**src/rtl/dmem_arb_pkg.sv**
```systemverilog
`default_nettype none
// ============================================================================
// Module      : dmem_arb_pkg
// Description : Shared types and constants for the data-memory arbiter.
//               - arb_state_t : arbiter FSM state encoding
//               - ARB_NREQ_DEFAULT / ARB_PTR_W : default requester count and
//                 matching grant-pointer width
//               - arb_ptr_w() : pointer width for any requester count
//               Optional feature macro: DMEM_ARB_RR_EN (round-robin policy).
// Revision    : 1.0 - initial release
// ============================================================================
package dmem_arb_pkg;

    typedef enum logic [1:0] {
        ARB_IDLE  = 2'd0,
        ARB_ISSUE = 2'd1,
        ARB_RDATA = 2'd2
    } arb_state_t;

    localparam int ARB_NREQ_DEFAULT = 2;
    localparam int ARB_PTR_W        = $clog2(ARB_NREQ_DEFAULT);

    // Pointer width never collapses to zero bits, even for degenerate counts.
    function automatic int arb_ptr_w(input int n);
        return (n > 1) ? $clog2(n) : 1;
    endfunction

endpackage
`default_nettype wire

```
**src/rtl/dmem_arbiter_arb_pick.sv**
```systemverilog
`default_nettype none
// ============================================================================
// Module      : arb_pick
// Description : Combinational winner search. Scans the request vector
//               starting at start_i and wrapping, returning the first
//               requester found.
// Ports       : req_i    [NREQ]  request vector
//               start_i  [PTR_W] index at which the search begins
//               winner_o [PTR_W] index of the selected requester
//               found_o          at least one request present
// Revision    : 1.0 - initial release
// ============================================================================
module arb_pick
    import dmem_arb_pkg::*;
#(
    parameter int NREQ  = ARB_NREQ_DEFAULT,
    parameter int PTR_W = ARB_PTR_W
) (
    input  logic [NREQ-1:0]  req_i,
    input  logic [PTR_W-1:0] start_i,
    output logic [PTR_W-1:0] winner_o,
    output logic             found_o
);

    int pos;

    always_comb begin
        winner_o = '0;
        found_o  = 1'b0;
        pos      = 0;
        // k is the search rank; pos is the requester index holding that rank.
        for (int k = 0; k < NREQ; k++) begin
            pos = int'(start_i) + k;
            if (pos >= NREQ) begin
                pos = pos - NREQ;
            end
            for (int j = 0; j < NREQ; j++) begin
                if (!found_o && req_i[j] && (j == pos)) begin
                    found_o  = 1'b1;
                    winner_o = PTR_W'(j);
                end
            end
        end
    end

endmodule
`default_nettype wire

```
**src/rtl/dmem_arbiter.sv**
```systemverilog
`default_nettype none
// ============================================================================
// Module      : dmem_arbiter
// Description : Serialises single-access requests from NREQ requesters onto
//               a single-port synchronous data memory (1-cycle read latency).
//               Requester 0 is the CPU. Every output is registered.
//               Optional feature macro: DMEM_ARB_RR_EN
//                 defined   -> round-robin arbitration from last grant + 1
//                 undefined -> fixed priority, lowest index wins
// Ports       : clk, reset_n          clock, async active-low reset
//               req/we [NREQ]         per-requester request / write enable
//               addr/wdata            packed per-requester address / data
//               gnt/rvalid [NREQ]     one-hot grant / read-data-valid
//               rdata [WIDTH]         shared read data (qualified by rvalid)
//               busy                  arbiter not idle
//               mem_addr/we/wdata     registered memory port
//               mem_rdata             memory read data
// Revision    : 1.0 - initial release
// ============================================================================
module dmem_arbiter
    import dmem_arb_pkg::*;
#(
    parameter int WIDTH    = 16,
    parameter int D_ADDR_W = 8,
    parameter int NREQ     = ARB_NREQ_DEFAULT
) (
    input  logic                     clk,
    input  logic                     reset_n,
    input  logic [NREQ-1:0]          req,
    input  logic [NREQ-1:0]          we,
    input  logic [NREQ*D_ADDR_W-1:0] addr,
    input  logic [NREQ*WIDTH-1:0]    wdata,
    output logic [NREQ-1:0]          gnt,
    output logic [NREQ-1:0]          rvalid,
    output logic [WIDTH-1:0]         rdata,
    output logic                     busy,
    output logic [D_ADDR_W-1:0]      mem_addr,
    output logic                     mem_we,
    output logic [WIDTH-1:0]         mem_wdata,
    input  logic [WIDTH-1:0]         mem_rdata
);

    localparam int              PTR_W  = arb_ptr_w(NREQ);
    localparam logic [NREQ-1:0] ONEHOT = {{(NREQ-1){1'b0}}, 1'b1};

    arb_state_t          state_q;
    logic [NREQ-1:0]     gnt_q;
    logic [NREQ-1:0]     rvalid_q;
    logic [WIDTH-1:0]    rdata_q;
    logic                busy_q;
    logic [D_ADDR_W-1:0] mem_addr_q;
    logic                mem_we_q;
    logic [WIDTH-1:0]    mem_wdata_q;
    logic [PTR_W-1:0]    sel_q;

    logic [PTR_W-1:0]    start_d;
    logic [PTR_W-1:0]    win_d;
    logic                found_d;

`ifdef DMEM_ARB_RR_EN
    logic [PTR_W-1:0]    last_q;

    // Search begins one past the most recent grant, wrapping at NREQ.
    assign start_d = (last_q == PTR_W'(NREQ - 1)) ? '0 : last_q + 1'b1;
`else
    assign start_d = '0;
`endif

    arb_pick #(
        .NREQ  (NREQ),
        .PTR_W (PTR_W)
    ) u_pick (
        .req_i    (req),
        .start_i  (start_d),
        .winner_o (win_d),
        .found_o  (found_d)
    );

    always_ff @(posedge clk or negedge reset_n) begin
        if (!reset_n) begin
            state_q     <= ARB_IDLE;
            gnt_q       <= '0;
            rvalid_q    <= '0;
            rdata_q     <= '0;
            busy_q      <= 1'b0;
            mem_addr_q  <= '0;
            mem_we_q    <= 1'b0;
            mem_wdata_q <= '0;
            sel_q       <= '0;
`ifdef DMEM_ARB_RR_EN
            last_q      <= PTR_W'(NREQ - 1);
`endif
        end else begin
            // Single-cycle strobes default low every cycle.
            gnt_q    <= '0;
            rvalid_q <= '0;
            mem_we_q <= 1'b0;
            case (state_q)
                ARB_IDLE: begin
                    if (found_d) begin
                        state_q     <= ARB_ISSUE;
                        busy_q      <= 1'b1;
                        gnt_q       <= ONEHOT << win_d;
                        sel_q       <= win_d;
                        // The memory-port registers double as the access latch.
                        mem_addr_q  <= addr[win_d*D_ADDR_W +: D_ADDR_W];
                        mem_wdata_q <= wdata[win_d*WIDTH +: WIDTH];
                        mem_we_q    <= we[win_d];
`ifdef DMEM_ARB_RR_EN
                        last_q      <= win_d;
`endif
                    end
                end
                ARB_ISSUE: begin
                    // mem_we_q still holds the latched direction here.
                    if (mem_we_q) begin
                        state_q <= ARB_IDLE;
                        busy_q  <= 1'b0;
                    end else begin
                        state_q <= ARB_RDATA;
                    end
                end
                ARB_RDATA: begin
                    rdata_q  <= mem_rdata;
                    rvalid_q <= ONEHOT << sel_q;
                    state_q  <= ARB_IDLE;
                    busy_q   <= 1'b0;
                end
                default: begin
                    state_q <= ARB_IDLE;
                    busy_q  <= 1'b0;
                end
            endcase
        end
    end

    assign gnt       = gnt_q;
    assign rvalid    = rvalid_q;
    assign rdata     = rdata_q;
    assign busy      = busy_q;
    assign mem_addr  = mem_addr_q;
    assign mem_we    = mem_we_q;
    assign mem_wdata = mem_wdata_q;

endmodule
`default_nettype wire

```
**config.mk**
```make
export PLATFORM = asap7
export DESIGN_NAME = dmem_arbiter
export DESIGN_NICKNAME = d
export VERILOG_FILES = /design/src/rtl/dmem_arb_pkg.sv /design/src/rtl/dmem_arbiter_arb_pick.sv /design/src/rtl/dmem_arbiter.sv
export SDC_FILE = /design/constraint.sdc
export NUM_CORES = 1
export LEC_CHECK = 0
export ABC_AREA = 1
export BUFFER_PORTS_ARGS = -buffer_cell BUFx4_ASAP7_75t_R
export CORE_UTILIZATION = 55
export CORNER = TC
export DETAILED_ROUTE_END_ITERATION = 8
export GPL_ROUTABILITY_DRIVEN = 0
export PLACE_DENSITY = 0.95
export SLEW_MARGIN = 20
export SYNTH_ARGS = -nofsm -noshare
export SYNTH_HDL_FRONTEND = slang
export SYNTH_HIERARCHICAL = 1
export SYNTH_MINIMUM_KEEP_SIZE = 0
export SYNTH_SLANG_ARGS = --single-unit
```
**constraint.sdc**
```tcl
# times in ps, capacitances in fF
create_clock -name clk -period 330 [get_ports clk]
set_input_delay 16.5 -clock clk [delete_from_list [all_inputs] [get_ports clk]]
set_output_delay 16.5 -clock clk [all_outputs]
set_load 5 [all_outputs]
```
# Word level (Yosys, flattened, before mapping)
# Index checks and enable logic that the tools add are counted.
# op_classes
order_cmp	1
n_reduce_logical	5
n_shift	4
n_eq_ne	4
muxes	16
# op_table
op	n
32-bit by 6-bit variable part select with 16-bit output	1
16-bit by 5-bit variable part select with 8-bit output	1
2-bit two-way mux	5
1-bit two-way mux	9
2-bit inequality test (second input constant)	2
2-bit one-hot mux with 2 select lines	1
2-bit AND reduction	2
1-bit by 1-bit left shift with 2-bit output (first input constant)	2
2-bit by 1-bit == test with 1-bit output (second input constant)	1
2-bit == test (second input constant)	1
2-bit logical NOT	1
1-bit by 2-bit < comparator with 1-bit output (second input constant)	1
1-bit one-hot mux with 2 select lines	1
1-bit logical AND	1
1-bit logical NOT	1
# totals
out_inout_bits	46
wordCells	39
register_bits	49
in_bits	70

# Logic depth before layout (Yosys ltp)
# Gate-level depths: netlist of the first run.
# logic_depth
ltp_word	8
mapped_depth	8
ltp_nobuf	6

# Hierarchy
# The synthesis of the first run kept the hierarchy.
# by_module_without_submodules
module	area_each_um2	instances	cells_each
dmem_arbiter	43.332	1	349
arb_pick	0.306	1	4

# Worst setup path before layout of the first run
# OpenSTA, ideal clock, no wires.
# synth_path
kind	flip-flop to flip-flop
from	register state_q[1]
to	register mem_addr_q[0], in the netlist mem_addr[0]
setup_time_ps	28.3
period_less_slack_ps	207.0
t_arrival_ps	178.7
path_stages_with_launch	5
path_slack_ps	123.0
cell_sequence	DFFASRHQNx1 > NAND2x2 > BUFx6f > OAI21x1 > OAI21x1
# synth_via
elab_chain_len	2
# synth_lines
item	line	text
start: declaration	dmem_arbiter.sv:46	arb_state_t state_q;
start signal: assignment	dmem_arbiter.sv:81	state_q <= ARB_IDLE;
start signal: assignment	dmem_arbiter.sv:101	state_q <= ARB_ISSUE;
start signal: assignment	dmem_arbiter.sv:117	state_q <= ARB_IDLE;
2-bit logical NOT	dmem_arbiter.sv:98	case (state_q)
2-bit AND reduction (no source line)	--	
end signal: assignment	dmem_arbiter.sv:106	mem_addr_q <= addr[win_d*D_ADDR_W +: D_ADDR_W];
end: declaration	dmem_arbiter.sv:51	logic [D_ADDR_W-1:0] mem_addr_q;
# No other way between the ends.
# A chain may end at the register's enable or synchronous reset.

# Worst setup path in the final report of the first run
# layout_path
from	register state_q[1]
to	register mem_addr_q[3], in the netlist mem_addr[3]
# The elaborated chain is that of the path after synthesis.

==> key figures, run 1 <==
Placement
  • # port buffers: 115
  • Final HPWL DP: 675 um
  • Worst slack, placed: 91.3 ps
  • Post-Place Cells: 571

Die
  • Number of top-level pins: 116
  • Height of the die: 10.9 um
  • Row count: 32
  • Initial cell density of the core: 57.0%
  • Die width: 10.9 um
  • Core area: 76.5 um^2
  • DIE AREA: 119 um^2

Status
  • Status: finished, final reports clean

Clocking
  • Root Buffer: BUFx2
  • Clock sink count: 49
  • CTS tree: built
  • Cts repair resizes: 0
  • TritonCTS Buffers: 5
  • Worst skew pair latency: 57 ps
  • Number of H-tree levels: 2
  • Clock buffer depth: 2
  • Worst-path clk slew: 46 ps

Routing
  • Wire length on M3: 537 um
  • Antenna-violating nets left: 0
  • DRT Wirelength: 1.01 mm
  • DRT Pass-1 Iters: 3
  • DRT iter0 DRCs: 66
  • DR vias: 3569
  • Uppermost layer routed: M5
  • Drt via density: 5.37
  • Drt wl/cell: 1.51 um
  • M4 wire len: 94 um
  • Routed M2 length: 312 um
  • DRC: 0

Timing
  • Worst hold slack: 8.21 ps
  • Unrepaired setup endpoints after global routing: no
  • Setup tns final: 0 ps
  • Final Hold Viols: 0
  • Final period utilization: 76.1%
  • Minimum clock period: 251 ps
  • Max Fclk: 3980 MHz
  • Worst-Margin Slew: 215 ps
  • Final Setup Violations: 0
  • Pins Over Slew Limit: 0
  • Final worst setup slack: 78.9 ps
  • Slew HR: 32.8%
  • Clk_skew: 6.03 ps

Logic synthesis
  • Synth Register Bits: 49
  • Seq/Total Area, Yosys: 42.6%
  • Avg Cell Area, Syn: 0.124 um^2
  • Synth Cell Area: 43.6 um^2
  • Ys Warns: 33
  • Synth cell types: 20
  • Cell count after synthesis: 353

Setup path
  • Data required, critical path: 367 ps
  • Crit-path max FO: 25
  • WS Path Type: flop to flop
  • Worst endpoint data arrival time: 288 ps
  • Flop2flop setup slack: 79 ps
  • Worst Setup Start Kind: flop
  • Endpoint class of the critical path: flop

Final layout
  • Post-layout util: 84.3%
  • Area grow syn2layout: 47.8%
  • Non-filler cells in the finished layout: 665
  • Most frequent cells in the layout: BUFx4, INVx1, BUFx2, NAND2x1, OAI21x1
  • Share of layout cells above drive strength 1: 37.6%
  • Fill count: 318
  • Most common cell after layout, fill and taps aside: BUFx4
  • Final layout net count: 670
  • Ant diodes: 0

Global route
  • GR Overflow Total: 0
  • Pin count of the biggest net entering global routing: 50
  • First-pass GRT wire length: 1.69 mm
  • Tot GR Track Use: 11.0%
  • Vias in the first global route: 3648

Power
  • Worst VDD drop: 0.00628 V
  • LEAKAGE: 45.0 nW
  • P per Cell Area: 17100 nW/um^2

Min path
  • Worst Hold Class: input port to flop

Flow run
  • Max-cap violations: 0
==> report_power, final <==
part | switching (W) | total, W | leakage, nW | internal, W
Sequential | 0.0000367 | 0.000329 | 8.36 | 0.000292
Combinational | 0.000428 | 0.000688 | 35.9 | 0.000260
Clock | 0.0000566 | 0.0000851 | 0.759 | 0.0000285
==> cell families after synthesis <==
group                  share of synthesized area [%]
flip-flops                                      42.6
AND/OR/NAND/NOR                                 20.8
AO/OA/AOI/OAI                                   18.7
buffers and inverters                           17.7
other                                          0.200
==> stage by stage <==
step | area (um^2) | power [W]
2_1_floorplan | 45.7 | 0.000829
3_3_place_gp | 57.5 | 0.000988
3_5_place_dp | 57.5 | 0.00100
4_1_cts | 64.5 | 0.00110
5_1_grt | 64.5 | 0.00114
6_report | 64.5 | 0.00110
==> critical path, stage by stage, from the launching register on <==
cell and delay (ps):
DFFASRHQNx1 98, NAND2x2 81, OAI21x1 26, OAI21x1 12
==> what timing repair did <==
item                                    4_1_cts  5_1_grt
endpoints found under the setup margin        0        0
hold buffers                                 86        0
setup buffers                                 0        0
hold endpoints to repair                     90        0
==> state kept, by name (all words and copies together) (netlist names) <==
| register | count |
|---|---|
| gnt | 2 |
| busy | 1 |
| rdata | 16 |
| sel_q | 1 |
| mem_wdata | 16 |
| mem_addr | 8 |
| rvalid | 2 |
| state_q | 2 |
| mem_we | 1 |
==> cells in the mapped netlist <==
cell / n / share of area (%)
TIELOx1: 1 / 0.10
OAI21x1: 67 / 18
BUFx2: 1 / 0.17
OR2x2: 1 / 0.20
INVx3: 1 / 0.17
TIEHIx1: 1 / 0.10
NAND2x1: 86 / 17
NOR2x1: 4 / 0.80
BUFx6f: 3 / 1.0
BUFx3: 4 / 0.80
INVx8: 1 / 0.33
INVx1: 114 / 11
INVx2: 2 / 0.27
AND3x1: 1 / 0.20
BUFx12f: 5 / 3.0
NAND2x2: 6 / 2.0
BUFx4f: 2 / 0.53
DFFASRHQNx1: 49 / 43
NAND3x1: 1 / 0.37
AOI21x1: 3 / 0.80
==> metal layers <==
layer	global-route usage, %	up-vias
M7	0	-
M1	-	1439
M2	20.7	1827
M6	0	0
M5	4.69	0
M3	24.4	241
M4	3.28	62
==> path summary, 6_finish.rpt <==
kind / endpoint / startpoint / depth (start not counted)
worst max-delay path: mem_addr[3] / state_q[1] / 3
worst min-delay path: mem_wdata[11] / wdata[27] / 6
worst max register to register: mem_addr[3] / state_q[1] / 3
worst min register to register: busy / busy / 1
max in group asynchronous: mem_we / reset_n / 3
min in group asynchronous: rdata[3] / reset_n / 3
==> final cells by class <==
type                            instances  area (um^2)  area share, %
Tap cell                               64         1.87           2.89
Inverter                              118         5.32           8.25
Tie cell                               50         2.19           3.39
Multi-Input combinational cell        169         17.2           26.7
Clock buffer                            6        0.539          0.837
Sequential cell                        49         18.6           28.8
Timing Repair Buffer                  207         18.6           28.8
Clock inverter                          2        0.160          0.249
(Power assumes the default switching activity.)
==> run 2, diff against run 1 <==
--- a/config.mk
+++ b/config.mk
@@ -7,11 +7,11 @@
 export LEC_CHECK = 0
 export ABC_AREA = 1
 export BUFFER_PORTS_ARGS = -buffer_cell BUFx4_ASAP7_75t_R
-export CORE_UTILIZATION = 55
+export CORE_UTILIZATION = 47
 export CORNER = TC
 export DETAILED_ROUTE_END_ITERATION = 8
 export GPL_ROUTABILITY_DRIVEN = 0
-export PLACE_DENSITY = 0.95
+export PLACE_DENSITY = 0.9
 export SLEW_MARGIN = 20
 export SYNTH_ARGS = -nofsm -noshare
 export SYNTH_HDL_FRONTEND = slang
==> constraint.sdc (replaced) <==
# times in ps, capacitances in fF
create_clock -name clk -period 200 [get_ports clk]
set_input_delay 10 -clock clk [delete_from_list [all_inputs] [get_ports clk]]
set_output_delay 10 -clock clk [all_outputs]
set_load 5 [all_outputs]
==> key figures, run 2 (synthesis results as in run 1) <==
Die
  • Core area: 90.3 um^2 (+18%)
  • Height of the die: 11.6 um (+6.7%)
  • DIE AREA: 135 um^2 (+14%)
  • Number of top-level pins: 116 (unchanged)
  • Die width: 11.6 um (+6.7%)
  • Initial cell density of the core: 48.3% (-8.7 points)
  • Row count: 35 (+9.4%)

Clocking
  • Root Buffer: BUFx2
  • Worst skew pair latency: 57 ps (about the same)
  • Clock sink count: 49 (unchanged)
  • TritonCTS Buffers: 5 (unchanged)
  • Number of H-tree levels: 2 (unchanged)
  • CTS tree: built
  • Clock buffer depth: 2 (unchanged)
  • Worst-path clk slew: 43 ps (-3 ps)

Timing
  • Worst-Margin Slew: 221 ps (+6.38 ps)
  • Unrepaired setup endpoints after global routing: yes
  • Clk_skew: 6.39 ps (+0.366 ps)
  • Slew HR: 30.8% (-2.0 points)
  • Final period utilization: 96.9% (+21 points)
  • Final worst setup slack: 6.16 ps (-72.7 ps)
  • Max Fclk: 5160 MHz (+30%)
  • Setup tns final: 0 ps (unchanged)
  • Minimum clock period: 194 ps (-57.3 ps)
  • Final Setup Violations: 0 (unchanged)
  • Final Hold Viols: 0 (unchanged)
  • Pins Over Slew Limit: 0 (unchanged)
  • Worst hold slack: 2.59 ps (-5.63 ps)

Setup path
  • Worst path max stage delay: 73 ps (-25 ps)
  • Worst reg2reg path depth: 5 (+2)
  • Crit path cell chain: BUFx6f, NAND2x2, BUFx6f, NAND2x1, OAI21x1
  • Critical-path top delay cell: DFFASRHQNx1
  • Endpoint class of the critical path: flop
  • WP buf/inv: 2 (+2)
  • CP most frequent cell: BUFx6f
  • Data required, critical path: 238 ps (-129 ps)
  • FF-to-FF Start: state_q[0]
  • Worst endpoint data arrival time: 232 ps (-56 ps)
  • CP top delay family: flip-flops
  • Worst R2R End: rdata[14]
  • WS Path Type: flop to flop
  • Crit-path max FO: 14 (-44%)
  • Flop2flop setup slack: 6 ps (-73 ps)
  • Worst Setup Start Kind: flop

Final layout
  • Area occupied by multi-input gates: 17.6 um^2 (+2.0%)
  • Ant diodes: 0 (unchanged)
  • Fill count: 410 (+29%)
  • Most common cell after layout, fill and taps aside: BUFx4
  • Most frequent cells in the layout: BUFx4, INVx1, BUFx2, NAND2x1, OAI21x1
  • Area grow syn2layout: 53.5%
  • Non-filler cells in the finished layout: 684 (+2.9%)
  • Reg area: 18.6 um^2 (unchanged)
  • Share of layout cells above drive strength 1: 39.9% (+2.3 points)
  • Final layout net count: 683 (+1.9%)

Min path
  • Hold Path Sink: mem_addr[6]
  • Worst Hold Class: input port to flop
  • Hold path start: addr[6]
  • Hold depth: 6 (unchanged)

Placement
  • Post-Place Cells: 586 (+2.6%)
  • # port buffers: 115 (unchanged)
  • Worst slack, placed: 2.53 ps (-88.7 ps)
  • Final HPWL DP: 692 um (+2.6%)

Power
  • Worst VDD drop: 0.0112 V (+78%)
  • LEAKAGE: 48.5 nW (+7.8%)
  • Tot Pwr: 0.00195 W (+77%)
  • P per Cell Area: 29100 nW/um^2 (+70%)

Routing
  • DRT iter0 DRCs: 20 (-70%)
  • DRT Pass-1 Iters: 3 (unchanged)
  • Drt via density: 5.20 (-3.0%)
  • Drt wl/cell: 1.43 um (-5.7%)
  • Antenna-violating nets left: 0 (unchanged)
  • DRT Wirelength: 976 um (-3.0%)
  • DRC: 0 (unchanged)
  • DR vias: 3560 (-0.25%)

Global route
  • Vias in the first global route: 3723 (+2.1%)
  • Pin count of the biggest net entering global routing: 50 (unchanged)
  • Tot GR Track Use: 9.47% (-1.5 points)
  • GR Overflow Total: 0 (unchanged)
  • First-pass GRT wire length: 1.68 mm (-0.41%)

Status
  • Status: finished, final reports clean

Flow run
  • Max-cap violations: 0 (unchanged)
[run 2: stage by stage]
stage          area, um^2  utilization [%]
2_1_floorplan        46.1                -
3_3_place_gp         59.4             65.7
3_5_place_dp         59.4             65.7
4_1_cts              66.7             73.8
5_1_grt              67.0             74.2
6_report             67.0             74.2
[run 2: final cells by class]
type	count	area share [%]
repair buffers	220	30.5
flip-flops and latches	49	27.7
multi-input cells	169	26.3
clock buffers	8	1.26
well taps	70	3.05
tie cells	50	3.26
inverters	118	7.94
[run 2: worst min-delay path, cell delays in order]
cell     delay (ps)
BUFx4            22
INVx1            10
NAND2x2           8
NAND2x1           8
BUFx2            17
OAI21x1           8
[run 2: how the worst max path moves through the flow]
stage | depth (start not counted) | slack (ps) | from | to
floorplan | 4 | -6 | state_q[0] | mem_wdata[10]
CTS | 5 | 2 | state_q[1] | mem_addr[3]
global placement | 4 | 5 | state_q[0] | sel_q
global route | 6 | -0.6 | state_q[1] | rdata[8]
finish | 5 | 6 | state_q[0] | rdata[14]
detailed placement | 4 | 3 | state_q[0] | sel_q
[run 2: repair_timing]
item	in CTS	in global routing
setup buffers	1	1
hold endpoints to repair	90	0
setup endpoints to repair	18	17
pin swaps	0	0
resized for setup	1	4
cloned	1	1
hold buffers	86	0
[run 2: per-layer routing]
metal | track usage, % | share of wire, % | wire [um]
M3 | 20.4 | 51 | 501
M2 | 19.6 | 34 | 331
M5 | 2.66 | 5.1 | 50
M7 | 0 | 0 | 0
M4 | 3.46 | 9.4 | 92
M6 | 0 | 0 | 0
[run 2: where the power goes]
group          switching [W]  internal (W)  total (W)
Sequential         0.0000443      0.000483   0.000527
Combinational       0.000749      0.000513    0.00126
Clock              0.0000877     0.0000722   0.000160
Total               0.000881       0.00107    0.00195
==> run 3, diff against run 2 <==
--- a/config.mk
+++ b/config.mk
@@ -7,11 +7,11 @@
 export LEC_CHECK = 0
 export ABC_AREA = 1
 export BUFFER_PORTS_ARGS = -buffer_cell BUFx4_ASAP7_75t_R
-export CORE_UTILIZATION = 47
+export CORE_UTILIZATION = 52
 export CORNER = TC
 export DETAILED_ROUTE_END_ITERATION = 8
 export GPL_ROUTABILITY_DRIVEN = 0
-export PLACE_DENSITY = 0.9
+export PLACE_DENSITY = 0.93
 export SLEW_MARGIN = 20
 export SYNTH_ARGS = -nofsm -noshare
 export SYNTH_HDL_FRONTEND = slang
==> constraint.sdc (replaced) <==
# times in ps, capacitances in fF
create_clock -name clk -period 190 [get_ports clk]
set_input_delay 9.5 -clock clk [delete_from_list [all_inputs] [get_ports clk]]
set_output_delay 9.5 -clock clk [all_outputs]
set_load 5 [all_outputs]
==> key figures, run 3 (synthesis results as in run 1) <==
Timing
  • Pins Over Slew Limit: 0 (unchanged)
  • Final Setup Violations: 35 (+35)
  • Final Hold Viols: 0 (unchanged)
  • Clk_skew: 6.05 ps (-0.342 ps)
  • Unrepaired setup endpoints after global routing: yes
  • Setup tns final: -148 ps (-148 ps)
  • Max Fclk: 5030 MHz (-2.4%)
  • Slew HR: 33.5% (+2.6 points)
  • Worst-Margin Slew: 213 ps (-8.46 ps)
  • Minimum clock period: 199 ps (+4.80 ps)
  • Worst hold slack: 2.57 ps (-0.0123 ps)
  • Final period utilization: 105% (+7.6 points)
  • Final worst setup slack: -8.63 ps (-14.8 ps)

Setup path
  • Data required, critical path: 227 ps (-11 ps)
  • Crit path cell chain: BUFx6f, NAND3x1, BUFx6f, OAI21x1
  • Worst reg2reg path depth: 4 (-1)
  • CP most frequent cell: BUFx6f
  • Crit-path max FO: 10 (-4)
  • Worst Setup Start Kind: flop
  • WP buf/inv: 2 (unchanged)
  • CP top delay family: flip-flops
  • Flop2flop setup slack: -9 ps (-15 ps)
  • Worst path max stage delay: 78 ps (+5 ps)
  • Endpoint class of the critical path: flop
  • WS Path Type: flop to flop
  • Critical-path top delay cell: DFFASRHQNx1
  • FF-to-FF Start: state_q[0]
  • Worst R2R End: mem_wdata[9]
  • Worst endpoint data arrival time: 235 ps (+4 ps)

Power
  • Tot Pwr: 0.00212 W (+8.7%)
  • Worst VDD drop: 0.0140 V (+25%)
  • P per Cell Area: 31200 nW/um^2 (+7.3%)
  • LEAKAGE: 50.0 nW (+3.0%)

Die
  • Initial cell density of the core: 53.7% (+5.4 points)
  • DIE AREA: 125 um^2 (-8.0%)
  • Height of the die: 11.2 um (-4.1%)
  • Number of top-level pins: 116 (unchanged)
  • Core area: 81.3 um^2 (-10%)
  • Die width: 11.2 um (-4.1%)
  • Row count: 33 (-5.7%)

Status
  • Status: complete, but fails checks
  • Failing checks: setup timing

Min path
  • Worst Hold Class: input port to flop
  • Hold Path Sink: mem_wdata[4]
  • Hold depth: 6 (unchanged)
  • Hold path start: wdata[20]

Clocking
  • CTS tree: built
  • Clock buffer depth: 2 (unchanged)
  • TritonCTS Buffers: 5 (unchanged)
  • Worst-path clk slew: 43 ps (about the same)
  • Number of H-tree levels: 2 (unchanged)
  • Clock sink count: 49 (unchanged)
  • Root Buffer: BUFx2
  • Worst skew pair latency: 57 ps (about the same)

Routing
  • Routed M2 length: 313 um (-5.4%)
  • DRT Pass-1 Iters: 2 (-1)
  • Antenna-violating nets left: 0 (unchanged)
  • M4 wire len: 102 um (+11%)
  • Drt wl/cell: 1.53 um (+7.0%)
  • Uppermost layer routed: M5
  • DRT Wirelength: 1.05 mm (+7.2%)
  • DR vias: 3677 (+3.3%)
  • DRT iter0 DRCs: 65 (+230%)
  • Wire length on M3: 584 um (+17%)
  • DRC: 0 (unchanged)
  • Drt via density: 5.37 (+3.1%)

Placement
  • Worst slack, placed: -2.93 ps (-5.46 ps)
  • Final HPWL DP: 705 um (+1.9%)
  • # port buffers: 115 (unchanged)

Final layout
  • Final layout net count: 688 (+0.73%)
  • Share of layout cells above drive strength 1: 42.6% (+2.7 points)
  • Ant diodes: 0 (unchanged)
  • Most frequent cells in the layout: BUFx4, INVx1, BUFx2, NAND2x1, OAI21x1
  • Most common cell after layout, fill and taps aside: BUFx4
  • Area grow syn2layout: 55.4%
  • Post-layout util: 83.4% (+9.2 points)

Flow run
  • Max-cap violations: 0 (unchanged)

Global route
  • Vias in the first global route: 3767 (+1.2%)
  • GR Overflow Total: 0 (unchanged)
  • First-pass GRT wire length: 1.66 mm (-1.3%)
  • Pin count of the biggest net entering global routing: 50 (unchanged)
  • Tot GR Track Use: 10.3% (+0.81 points)
==> run 3: cell count changes in the layout (fill, tap and decap cells not counted), moves of 3 or more <==
cell     change
NAND2x2      +4
INVx1       -10
BUFx6f       +4
BUFx4        -3
INVx2       +10
NAND2x1      -4
==> run 3: cell type report <==
type,instances,area (um^2)
clock buffers,8,0.919
fillers,320,13.5
inverters,118,5.47
multi-input cells,169,17.8
flip-flops and latches,49,18.6
well taps,66,1.92
tie cells,50,2.19
repair buffers,225,20.9
==> run 3: per-layer routing <==
layer / global-route usage, % / up-vias
M7: 0 / -
M6: 0 / 0
M5: 3.24 / 0
M4: 2.73 / 57
M3: 23.8 / 254
M2: 19.8 / 1891
M1: - / 1475
==> run 3: worst max path at each step <==
stage,startpoint,to,slack [ps],depth (start not counted)
after floorplan,state_q[0],mem_wdata[10],-16,4
after global placement,state_q[0],mem_wdata[8],3,5
after detailed placement,state_q[0],mem_addr[5],-3,5
after CTS,state_q[0],mem_wdata[1],-5,5
after global routing,state_q[0],mem_wdata[9],-12,4
final,state_q[0],mem_wdata[9],-9,4
==> run 3: stage by stage <==
stage | cells | area, um^2
6_report | 685 | 67.8
5_1_grt | 685 | 67.8
4_1_cts | 680 | 66.8
3_5_place_dp | 583 | 59.3
3_3_place_gp | 583 | 59.3
2_1_floorplan | 401 | 46.1
==> run 3: what timing repair did <==
item                                    CTS  global route
endpoints found under the setup margin   25            50
endpoints found under the hold margin    90             0
pin swaps                                 4            10
gates cloned                              0             2
resized for setup                         2            23
setup buffers                             3             3
hold buffers                             86             0
==> run 3: report_power, final <==
part	switching [W]	internal [W]
Clock	0.0000927	0.0000841
Sequential	0.0000584	0.000508
Combinational	0.000815	0.000560
Total	0.000966	0.00115
==> run 3: worst min-delay path: cells and delay by family <==
family,cells,cell delay (ps)
AND/OR/NAND/NOR,2,18
AO/OA/AOI/OAI,1,8
buffers and inverters,3,47
